==> src/rtl/vector_sweep_engine.sv <==
// Sweeps a programmable index range onto a DUT, samples its response per vector and streams records.
// Define VECTOR_SWEEP_MISR_EN to build the MISR signature and golden compare; otherwise both read 0.
module vector_sweep_engine #(
    parameter int unsigned       N_W       = 8,
    parameter int unsigned       OUT_W     = 1,
    parameter int unsigned       SETTLE    = 1,
    parameter int unsigned       MISR_W    = 16,
    parameter logic [MISR_W-1:0] MISR_POLY = 16'h8016
) (
    input  logic              CK,
    input  logic              reset,
    input  logic              start,
    input  logic              abort,
    input  logic              pause,
    input  logic              gray_mode,
    input  logic [N_W-1:0]    first_idx,
    input  logic [N_W-1:0]    last_idx,
    output logic [N_W-1:0]    dut_in,
    input  logic [OUT_W-1:0]  dut_out,
    output logic              sample_valid,
    output logic [N_W-1:0]    sample_vec,
    output logic [OUT_W-1:0]  sample_resp,
    output logic              busy,
    output logic              done,
    output logic [MISR_W-1:0] signature,
    input  logic [MISR_W-1:0] golden,
    output logic              pass
);

    localparam int unsigned      CNT_W   = (SETTLE > 0) ? $clog2(SETTLE + 1) : 1;
    localparam logic [CNT_W-1:0] CNT_MAX = CNT_W'(SETTLE);

    typedef enum logic [1:0] {StIdle, StApply, StDone} state_e;

    state_e state_q, state_d;

    logic [N_W-1:0]   idx_q, idx_d;
    logic [N_W-1:0]   last_q, last_d;
    logic             gray_q, gray_d;
    logic [CNT_W-1:0] cnt_q, cnt_d;
    logic             sample_valid_q, sample_valid_d;
    logic [N_W-1:0]   sample_vec_q, sample_vec_d;
    logic [OUT_W-1:0] sample_resp_q, sample_resp_d;
    logic             done_q, done_d;

    logic             go;
    logic             capture;
    logic             is_last;
    logic [N_W-1:0]   vec_enc;

    assign go      = (state_q == StIdle) && start && !abort;
    // The final hold edge of a vector; abort and pause both suppress it.
    assign capture = (state_q == StApply) && !abort && !pause && (cnt_q == CNT_MAX);
    assign is_last = (idx_q == last_q);
    assign vec_enc = gray_q ? (idx_q ^ (idx_q >> 1)) : idx_q;

    always_ff @(posedge CK) begin
        if (!reset) begin
            state_q <= StIdle;
        end else begin
            state_q <= state_d;
        end
    end

    always_comb begin
        state_d = state_q;
        unique case (state_q)
            StIdle: begin
                if (go) state_d = StApply;
            end
            StApply: begin
                if (abort) begin
                    state_d = StIdle;
                end else if (capture && is_last) begin
                    state_d = StDone;
                end
            end
            StDone:  state_d = StIdle;
            default: state_d = StIdle;
        endcase
    end

    always_comb begin
        busy   = (state_q != StIdle);
        dut_in = vec_enc;
    end

    always_comb begin
        idx_d          = idx_q;
        last_d         = last_q;
        gray_d         = gray_q;
        cnt_d          = cnt_q;
        sample_valid_d = capture;
        sample_vec_d   = capture ? vec_enc : sample_vec_q;
        sample_resp_d  = capture ? dut_out : sample_resp_q;
        done_d         = (state_q == StDone) && !abort;
        if (go) begin
            idx_d  = first_idx;
            last_d = last_idx;
            gray_d = gray_mode;
            cnt_d  = '0;
        end else if ((state_q == StApply) && !abort && !pause) begin
            if (capture) begin
                cnt_d = '0;
                if (!is_last) idx_d = idx_q + 1'b1;
            end else begin
                cnt_d = cnt_q + 1'b1;
            end
        end
    end

    always_ff @(posedge CK) begin
        if (!reset) begin
            idx_q          <= '0;
            last_q         <= '0;
            gray_q         <= 1'b0;
            cnt_q          <= '0;
            sample_valid_q <= 1'b0;
            sample_vec_q   <= '0;
            sample_resp_q  <= '0;
            done_q         <= 1'b0;
        end else begin
            idx_q          <= idx_d;
            last_q         <= last_d;
            gray_q         <= gray_d;
            cnt_q          <= cnt_d;
            sample_valid_q <= sample_valid_d;
            sample_vec_q   <= sample_vec_d;
            sample_resp_q  <= sample_resp_d;
            done_q         <= done_d;
        end
    end

    assign sample_valid = sample_valid_q;
    assign sample_vec   = sample_vec_q;
    assign sample_resp  = sample_resp_q;
    assign done         = done_q;

`ifdef VECTOR_SWEEP_MISR_EN
    logic [MISR_W-1:0] sig_q, sig_d, sig_next;
    logic              pass_q, pass_d;

    always_comb begin
        sig_next = {sig_q[MISR_W-2:0], 1'b0}
                 ^ (sig_q[MISR_W-1] ? MISR_POLY : {MISR_W{1'b0}})
                 ^ MISR_W'(dut_out);
        sig_d  = sig_q;
        pass_d = pass_q;
        if (go) begin
            sig_d  = '0;
            pass_d = 1'b0;
        end else if (capture) begin
            sig_d = sig_next;
        end
        // No capture happens in DONE, so sig_q is already final here.
        if (done_d) pass_d = (sig_q == golden);
    end

    always_ff @(posedge CK) begin
        if (!reset) begin
            sig_q  <= '0;
            pass_q <= 1'b0;
        end else begin
            sig_q  <= sig_d;
            pass_q <= pass_d;
        end
    end

    assign signature = sig_q;
    assign pass      = pass_q;
`else
    logic unused_golden;
    assign unused_golden = ^golden;
    assign signature     = '0;
    assign pass          = 1'b0;
`endif

endmodule

==> config.mk <==
export PLATFORM = asap7
export DESIGN_NAME = vector_sweep_engine
export DESIGN_NICKNAME = d
export VERILOG_FILES = /design/src/rtl/vector_sweep_engine.sv
export SDC_FILE = /design/constraint.sdc
export NUM_CORES = 1
export LEC_CHECK = 0
export ABC_AREA = 1
export BUFFER_PORTS_ARGS = -buffer_cell BUFx2_ASAP7_75t_R
export CORE_MARGIN = 1.5
export CORE_UTILIZATION = 47
export CORNER = TC
export DETAILED_ROUTE_END_ITERATION = 16
export HOLD_SLACK_MARGIN = 2.0
export PLACE_DENSITY = 0.84
export SYNTH_ARGS = -nofsm -noshare
export SYNTH_HDL_FRONTEND = slang
export SYNTH_SLANG_ARGS = --single-unit
export TNS_END_PERCENT = 100
==> constraint.sdc <==
# times in ps, capacitances in fF
create_clock -name CK -period 210 [get_ports CK]
set_input_delay 42 -clock CK [delete_from_list [all_inputs] [get_ports CK]]
set_output_delay 42 -clock CK [all_outputs]
set_load 2 [all_outputs]
==> results of run 1 <==
==> worst max path at each step <==
stage	startpoint	endpoint	slack, ps	cells after the start
after detailed placement	idx_q[0]$_SDFFE_PN0P_	idx_q[4]$_SDFFE_PN0P_	-40	7
after CTS	idx_q[1]$_SDFFE_PN0P_	dut_in[0]	-48	4
after global placement	idx_q[0]$_SDFFE_PN0P_	idx_q[6]$_SDFFE_PN0P_	-36	8
after global routing	idx_q[1]$_SDFFE_PN0P_	dut_in[0]	-54	4
final	idx_q[1]$_SDFFE_PN0P_	dut_in[0]	-47	4
after floorplan	idx_q[3]$_SDFFE_PN0P_	idx_q[6]$_SDFFE_PN0P_	-27	7
==> power by group through the flow <==
stage | Combinational, mW | Clock [mW] | Sequential (mW)
floorplan | 0.102 | 0 | 0.199
global placement | 0.122 | 0 | 0.202
detailed placement | 0.124 | 0 | 0.202
CTS | 0.155 | 0.119 | 0.191
global route | 0.167 | 0.124 | 0.191
finish | 0.160 | 0.118 | 0.191
==> stage by stage <==
stage | util (%) | worst slack [ps] | hold WS (ps) | setup TNS, ps | cells
final | 70.4 | -46.9 | 5.85 | -863 | 387
after global routing | 70.4 | -53.6 | 2.53 | -1108 | 387
after CTS | 69.1 | -48.0 | 4.79 | -825 | 384
after detailed placement | 60.5 | -39.8 | 63.9 | -648 | 352
after global placement | 60.5 | -35.8 | 63.2 | -546 | 352
after floorplan | - | -27.2 | 49.2 | -198 | 247
==> layout make-up <==
| cell class | count | area share, % |
|---|---|---|
| repair buffers | 107 | 25.3 |
| tie cells | 17 | 1.77 |
| multi-input cells | 141 | 42.5 |
| clock buffers | 8 | 1.81 |
| inverters | 27 | 3.09 |
| well taps | 56 | 3.89 |
| flip-flops and latches | 31 | 21.7 |
==> flip-flops by register name, indices dropped and copies added (netlist names) <==
| name | count |
|---|---|
| gray_q | 1 |
| done | 1 |
| cnt_q | 1 |
| idx_q | 8 |
| state_q | 2 |
| sample_valid | 1 |
| last_q | 8 |
| sample_resp | 1 |
| sample_vec | 8 |
==> metal layers <==
| metal | global-route usage [%] | up-vias | part of all wire, % |
|---|---|---|---|
| M7 | 0 | - | 0 |
| M6 | 0 | 0 | 0 |
| M5 | 2.46 | 0 | 4.7 |
| M4 | 2.54 | 33 | 9.5 |
| M3 | 13.7 | 127 | 50 |
| M2 | 13.1 | 1096 | 36 |
| M1 | - | 865 | - |
==> cell families (layout without fill, tap and decap cells) <==
kind of cell    after synthesis  after routing  share of synthesized area, %
simple gates                 68             69                          22.9
flops                        31             31                          30.6
buf+inv                      59            142                          13.6
xor+xnor                     26             26                          14.8
other cells                   1             17                         0.148
compound gates               46             46                          18.0
==> worst reg2reg max path, stage delays in order (launching register included) <==
cell      delay [ps]
DFFHQNx2          66
BUFx3             28
XNOR2x1           23
NAND2x1           17
NOR2x1            15
AOI21x1           28
NOR2x2            33
AOI21x1           29
NOR2x2            12
==> cells in the mapped netlist (6+ instances only) <==
cell type / count
NAND2x1: 20
OAI21x1: 11
INVx1: 26
XNOR2x1: 8
AO22x1: 9
BUFx6f: 6
XOR2x1: 7
OA211x2: 10
DFFHQNx1: 31
XOR2x2: 11
NOR2x1: 30
AOI21x1: 9
BUFx2: 23
==> what timing repair did <==
item / 4_1_cts / 5_1_grt
pin swaps: 20 / 5
setup endpoints to repair: 38 / 38
setup buffers: 21 / 2
cloned: 3 / 1
gates resized for setup: 55 / 14
hold endpoints to repair: 0 / 0
==> placed cells by master (no fill, tap or decap), types with 3 or more instances in the layout <==
cell type	n
BUFx3	48
BUFx2	39
DFFHQNx1	27
NOR2x1	23
BUFx6f	23
INVx1	22
TIELOx1	17
NAND2x1	12
XOR2x2	11
OAI21x1	11
NAND2x2	10
OA211x2	10
NOR2x2	9
AOI21x1	9
XNOR2x1	8
AO22x2	8
XOR2x1	7
AO21x1	5
DFFHQNx2	4
INVx2	3
AND2x2	3
==> metrics.csv, run 1 <==
metric,value,unit
fill_cells,269,
rows,28,
p_per_area,11200,nW/um^2
area_growth,41.8,%
p_sw,0.144,mW
r2r_start,idx_q[1]$_SDFFE_PN0P_,
min_delay_path_depth,2,
synth_area_leaders,"DFFHQNx1, NOR2x1, XOR2x2",
die_h,10.9,microns
cts-root-buf,BUFx2,
post-route-cell-area,41.9,sq um
synth_top_area_share,30.6,%
cp.arrival,215,ps
drtIter0Drc,29,
critPathTopFamily,flip-flops,
p_total,0.469,mW
gp_congestion,0.495,
pwr-share-clk,25.2,%
fin_ws,-46.9,ps
worst_ep_required_time,168,ps
drv_cap,0,
max_freq,3.89,GHz
period_minus_slack,257,ps
finalWirelength,633,microns
overflow,0,
reg2reg_slack,-40,ps
yosysSeqAreaShare,30.6,%
syn_area_per_cell,0.128,sq um
hp-start,dut_out,
place_area,36.1,sq um
cpMaxStageDelayCell,DFFHQNx2,
maxSlewHeadroom,73.7,%
grt_pass1_wl,1.03,mm
wl_per_cell,1.64,microns
reg2regPathDepth,8,
core,59.6,sq um
hold_path.class,primary input to register,
clkSinkCount,31,
die-area,120,sq um
cts_hold_buf,0,
netlist_instances,231,
wl_m2,225,microns
gr-usage-all-layers,6.59,%
final_nets,369,
clk_pin_slew,33,ps
clock_latency,52,ps
vias_per_cell,5.48,
timing.final.max_slew_violations,0,
regArea,9.10,sq um
ant_nets,0,
io_pins,76,
cts_tree,done,
initial_core_util,49.6,%
post-route-period-util,122,%
end_kind,primary output,
drc,0,
cts_made_buffers,5,
power_frac_seq,40.7,%
clockBufferDepth,2,
wl_m3,318,microns
ys_ff_latch,31,
outcome,"complete, but fails checks",
m4WireLength,60,microns
grt_setup_unrepaired,true,
synth_cell_types,29,
yosysWarnings,1,
netlist_area,29.6,sq um
antenna_cells,0,
async_flop_share,0,%
place_hpwl,453,microns
worst_pin_slew,84.1,ps
skew,5.76,ps
htreeDepth,2,
failed_checks,negative setup slack,
setup_viol,38,
cp_max_fo,2,
dr.pass1.iters,2,
pwr-share-comb,34.1,%
p_leak,43.3,nW
hold_viol,0,
final_layout_size_suffix_gt1_share,55.0,%
p_int,0.325,mW
cp_common_cell,BUFx3,
synth_top_area_cell,DFFHQNx1,
die_w,10.9,microns
cp_num_buf_inv,2,
netSwitchingFraction,30.7,%
io_buffers,42,
grt_pass1_vias,2241,
critPathMaxStageDelay,66,ps
whs_endpoint,sample_resp$_SDFFE_PN0P_,
synth_flop_cell,DFFHQNx1,
multi_input_area,17.8,sq um
crit_chain,BUFx3 -> XOR2x2 -> OA21x2 -> BUFx3,
vias,2121,
worst-setup-path-type,register to primary output,
vdd_drop_max,3.64,mV
grt_max_degree,19,
worstReg2RegEnd,idx_q[6]$_SDFFE_PN0P_,
worst_setup_path_start_kind,register,
Note: power is estimated with default switching activity, not from simulation.
==> run 2, diff against run 1 <==
--- a/config.mk
+++ b/config.mk
@@ -6,7 +6,7 @@
 export NUM_CORES = 1
 export LEC_CHECK = 0
 export ABC_AREA = 1
-export BUFFER_PORTS_ARGS = -buffer_cell BUFx2_ASAP7_75t_R
+export BUFFER_PORTS_ARGS = -buffer_cell BUFx4_ASAP7_75t_R
 export CORE_MARGIN = 1.5
 export CORE_UTILIZATION = 47
 export CORNER = TC
==> run 2 against run 1 <==
  * The flow still finishes with violations (negative setup slack)
  * Global-route usage fell by 0.16 points
  * Critical endpoint unchanged
  * Clock power decreased by 23%
  * Cell count increased by 0.26%
  * Die area is the same
  * Critical path depth unchanged
  * Power shrank 4.1%
  * Count of clock-buffer cells in the layout shrank 1
  * Largest cell class unchanged
  * Wire length fell by 3.0%
  * Largest power group unchanged
==> metrics.csv, run 2 (synthesis gave the netlist of run 1 again) <==
metric,value,unit
outcome,"complete, but fails checks",
failed_checks,negative setup slack,
clockBufferDepth,2,
die_h,10.9,microns
reg2reg_slack,-42,ps
wl_per_cell,1.58,microns
layout_commonest_cell,BUFx3,
hold_path.class,primary input to register,
vias_per_cell,5.50,
reg2regPathDepth,8,
vdd_drop_max,2.77,mV
worstSetupStartpoint,idx_q[1]$_SDFFE_PN0P_,
ant_nets,0,
max_freq,3.92,GHz
grt_pass1_vias,2211,
gr-usage-all-layers,6.43,%
worst_ep_required_time,168,ps
drc,0,
clkSinkCount,31,
end_kind,primary output,
antenna_cells,0,
post-route-cell-area,42.4,sq um
vias,2133,
drtIter0Drc,34,
dr.pass1.iters,2,
io_buffers,42,
hold_viol,0,
die_w,10.9,microns
area_growth,43.4,%
skew,3.77,ps
final_layout_size_suffix_gt1_share,52.4,%
timing.final.max_slew_violations,0,
final_nets,371,
worst_setup_path_start_kind,register,
worst-setup-path-type,register to primary output,
finalWirelength,614,microns
clock_latency,51,ps
cts_hold_buf,0,
worst_pin_slew,85.1,ps
maxSlewHeadroom,73.4,%
htreeDepth,2,
p_total,0.450,mW
overflow,0,
p_leak,44.3,nW
grt_max_degree,19,
fin_cells,388,
drv_cap,0,
post-route-period-util,121,%
die-area,120,sq um
fin_ws,-45.0,ps
cp.arrival,213,ps
cp_max_fo,2,
place_hpwl,453,microns
worstReg2RegEnd,idx_q[6]$_SDFFE_PN0P_,
rows,28,
place_inst,352,
p_per_area,10600,nW/um^2
core,59.6,sq um
period_minus_slack,255,ps
r2r_start,idx_q[1]$_SDFFE_PN0P_,
setup_viol,29,
place_area,37.2,sq um
initial_core_util,49.6,%
cts-root-buf,BUFx2,
io_pins,76,
cp-endpoint,dut_in[0],
cts_tree,done,
cts_made_buffers,5,
gp_congestion,0.501,
fin_tns_setup,-830,ps
grt_setup_unrepaired,true,
clk_pin_slew,28,ps
final_cell_mix,"BUFx3, BUFx4, DFFHQNx1, NOR2x1, INVx1",
grt_pass1_wl,993,microns
-- run 2: cell count changes in the layout (fill, tap and decap cells not counted), moves of 2 or more --
| cell | before | now |
|---|---|---|
| AO22x1 | 1 | 9 |
| AO22x2 | 8 | 0 |
| BUFx2 | 39 | 7 |
| BUFx3 | 48 | 54 |
| BUFx4 | 0 | 33 |
| BUFx6f | 23 | 19 |
| INVx2 | 3 | 5 |
-- run 2: how the worst min path moves through the flow --
stage | slack (ps) | endpoint | cells past startpoint | startpoint
3_3_place_gp | 63 | sample_vec[1]$_SDFFE_PN0P_ | 2 | sample_vec[1]$_SDFFE_PN0P_
4_1_cts | 13 | idx_q[0]$_SDFFE_PN0P_ | 3 | first_idx[0]
2_1_floorplan | 49 | idx_q[0]$_SDFFE_PN0P_ | 2 | first_idx[0]
6_report | 17 | idx_q[0]$_SDFFE_PN0P_ | 3 | first_idx[0]
3_5_place_dp | 64 | sample_resp$_SDFFE_PN0P_ | 2 | sample_resp$_SDFFE_PN0P_
5_1_grt | 14 | idx_q[0]$_SDFFE_PN0P_ | 3 | first_idx[0]
-- run 2: where the power goes --
part / total (mW) / internal (mW) / switching [mW]
clock: 0.0910 / 0.0335 / 0.0575
sequential: 0.191 / 0.183 / 0.00774
combinational: 0.168 / 0.0926 / 0.0753
-- run 2: per-layer routing --
metal  routed length, microns  GRT usage (%)  vias up
M7                          0              0        -
M6                          0              0        0
M5                         35           3.21        0
M4                         60           2.64       34
M3                        299           12.9      122
M2                        218           12.6     1105
M1                          -              -      872
-- run 2: layout make-up --
type / instances / area, sq um
clock buffers: 7 / 0.510
fillers: 285 / 17.2
inverters: 27 / 1.31
multi-input cells: 140 / 17.4
flip-flops and latches: 31 / 9.10
well taps: 56 / 1.63
tie cells: 17 / 0.744
repair buffers: 110 / 11.8
-- run 2: worst max-delay path: stages (launching register included) --
cell and delay [ps]:
DFFHQNx2 65, BUFx3 24, XOR2x2 33, OA21x2 23
BUFx6f 17
-- run 2: per-stage QoR --
| step | utilization, % | setup slack, ps | hold WS [ps] |
|---|---|---|---|
| after floorplan | - | -27.2 | 49.2 |
| after global placement | 62.5 | -36.1 | 63.3 |
| after detailed placement | 62.5 | -40.6 | 63.9 |
| after global routing | 71.2 | -52.7 | 13.8 |
| final | 71.2 | -45.0 | 17.0 |
| after CTS | 69.7 | -45.3 | 13.1 |
-- run 2: what timing repair did --
item                                    4_1_cts  5_1_grt
pin swaps                                    13       13
hold endpoints to repair                      0        0
endpoints found under the setup margin       37       28
resized for setup                            45        7
cloned                                        1        0
setup buffers                                22        7
==> run 3, diff against run 2 <==
--- a/config.mk
+++ b/config.mk
@@ -13,6 +13,8 @@
 export DETAILED_ROUTE_END_ITERATION = 16
 export HOLD_SLACK_MARGIN = 2.0
 export PLACE_DENSITY = 0.84
+export RECOVER_POWER = 25
+export SLEW_MARGIN = 10
 export SYNTH_ARGS = -nofsm -noshare
 export SYNTH_HDL_FRONTEND = slang
 export SYNTH_SLANG_ARGS = --single-unit
==> run 3 against run 2 <==
  * The run still ends with negative setup slack unresolved
  * Wire length down 0.16%
  * Count of clock-buffer cells in the layout unchanged
  * First-iteration DRC count down 12%
  * Critical endpoint unchanged
  * Largest cell class unchanged
  * Largest power group unchanged
  * Highest routed layer unchanged
==> metrics.csv, run 3 (synthesis gave the netlist of run 1 again) <==
metric,value,unit
io_pins,76,
end_kind,primary output,
gr-usage-all-layers,6.43,%
failed_checks,negative setup slack,
regArea,9.10,sq um
max_freq,3.92,GHz
worst_ep_required_time,168,ps
clock_latency,51,ps
wl_per_cell,1.58,microns
p_total,0.450,mW
cp.arrival,213,ps
cts-root-buf,BUFx2,
area_growth,43.2,%
drv_cap,0,
pwr-share-clk,20.2,%
dpl_worst_slack,-40.6,ps
clkSinkCount,31,
setup_viol,38,
period_minus_slack,255,ps
skew,3.76,ps
initial_core_util,49.6,%
core,59.6,sq um
cp_num_buf_inv,2,
p_per_area,10600,nW/um^2
outcome,"complete, but fails checks",
rows,28,
io_buffers,42,
p_sw,0.140,mW
die_w,10.9,microns
critPathTopFamily,flip-flops,
hold_path.class,primary input to register,
cts_tree,done,
grt_pass1_wl,993,microns
netSwitchingFraction,31.2,%
vdd_drop_max,2.76,mV
p_int,0.309,mW
critPathMaxStageDelay,65,ps
antenna_cells,0,
hold_viol,0,
fin_ws,-45.2,ps
grt_max_degree,19,
final_cell_mix,"BUFx3, BUFx4, DFFHQNx1, NOR2x1, INVx1",
final_nets,371,
ant_nets,0,
place_hpwl,453,microns
die-area,120,sq um
p_leak,44.2,nW
worst-setup-path-type,register to primary output,
cts_made_buffers,5,
worst_setup_path_start_kind,register,
layout_commonest_cell,BUFx3,
worst_pin_slew,85.0,ps
fin_cells,388,
cts_hold_buf,0,
power_frac_seq,42.5,%
grt_pass1_vias,2211,
multi_input_area,17.3,sq um
drtIter0Drc,30,
finalWirelength,613,microns
htreeDepth,2,
final_layout_size_suffix_gt1_share,51.8,%
dr.pass1.iters,2,
drc,0,
place_inst,352,
post-route-period-util,122,%
gp_congestion,0.501,
grt_setup_unrepaired,true,
maxSlewHeadroom,73.4,%
cpMaxStageDelayCell,DFFHQNx2,
clk_pin_slew,28,ps
crit_chain,BUFx3 -> XOR2x2 -> OA21x2 -> BUFx6f,
fill_cells,286,
pwr-share-comb,37.3,%
vias,2121,
die_h,10.9,microns
clockBufferDepth,2,
cp_max_fo,2,
timing.final.max_slew_violations,0,
vias_per_cell,5.47,
overflow,0,
run 3: tightest hold or removal path, cell delays in order:
cell	delay [ps]
BUFx4	22
OAI21x1	14
AOI21x1	8
run 3: what timing repair did:
action	4_1_cts	5_1_grt
gates cloned	1	0
setup endpoints to repair	37	28
pin swaps	13	13
setup buffers	22	7
resized for setup	45	7
run 3: metal layers:
layer / vias up / global-route usage, % / wire length (microns)
M7: - / 0 / 0
M2: 1091 / 12.6 / 216
M6: 0 / 0 / 0
M5: 0 / 3.21 / 35
M3: 124 / 12.9 / 298
M4: 34 / 2.64 / 63
M1: 872 / - / -
run 3: power groups by stage:
stage | Sequential (mW) | Combinational, mW | Clock (mW)
2_1_floorplan | 0.199 | 0.102 | 0
3_3_place_gp | 0.202 | 0.129 | 0
3_5_place_dp | 0.202 | 0.131 | 0
4_1_cts | 0.191 | 0.162 | 0.0909
5_1_grt | 0.192 | 0.174 | 0.0962
6_report | 0.191 | 0.168 | 0.0911
run 3: final cells by class:
type	count	share of cell area, %
inverter	27	3.06
timing repair buffer	110	27.8
clock buffer	7	1.20
multi-input combinational	140	40.9
tap	56	3.86
tie	17	1.76
sequential	31	21.5
run 3: path summary, 6_finish.rpt:
| kind | startpoint | slack [ps] | to | cells past startpoint |
|---|---|---|---|---|
| worst max register to register | idx_q[1]$_SDFFE_PN0P_ | -42 | idx_q[6]$_SDFFE_PN0P_ | 8 |
| worst min register to register | sample_vec[4]$_SDFFE_PN0P_ | 63 | sample_vec[4]$_SDFFE_PN0P_ | 2 |
| worst min-delay path | first_idx[0] | 17 | idx_q[0]$_SDFFE_PN0P_ | 3 |
| worst max-delay path | idx_q[1]$_SDFFE_PN0P_ | -45 | dut_in[0] | 4 |
run 3: through the flow:
| step | area (sq um) | utilization, % | setup TNS, ps | hold WS [ps] |
|---|---|---|---|---|
| floorplan | 30.6 | - | -198 | 49.2 |
| global placement | 37.2 | 62.5 | -477 | 63.3 |
| detailed placement | 37.2 | 62.5 | -548 | 63.9 |
| CTS | 41.6 | 69.7 | -758 | 13.1 |
| global route | 42.4 | 71.1 | -1105 | 13.8 |
| finish | 42.4 | 71.1 | -813 | 17.0 |
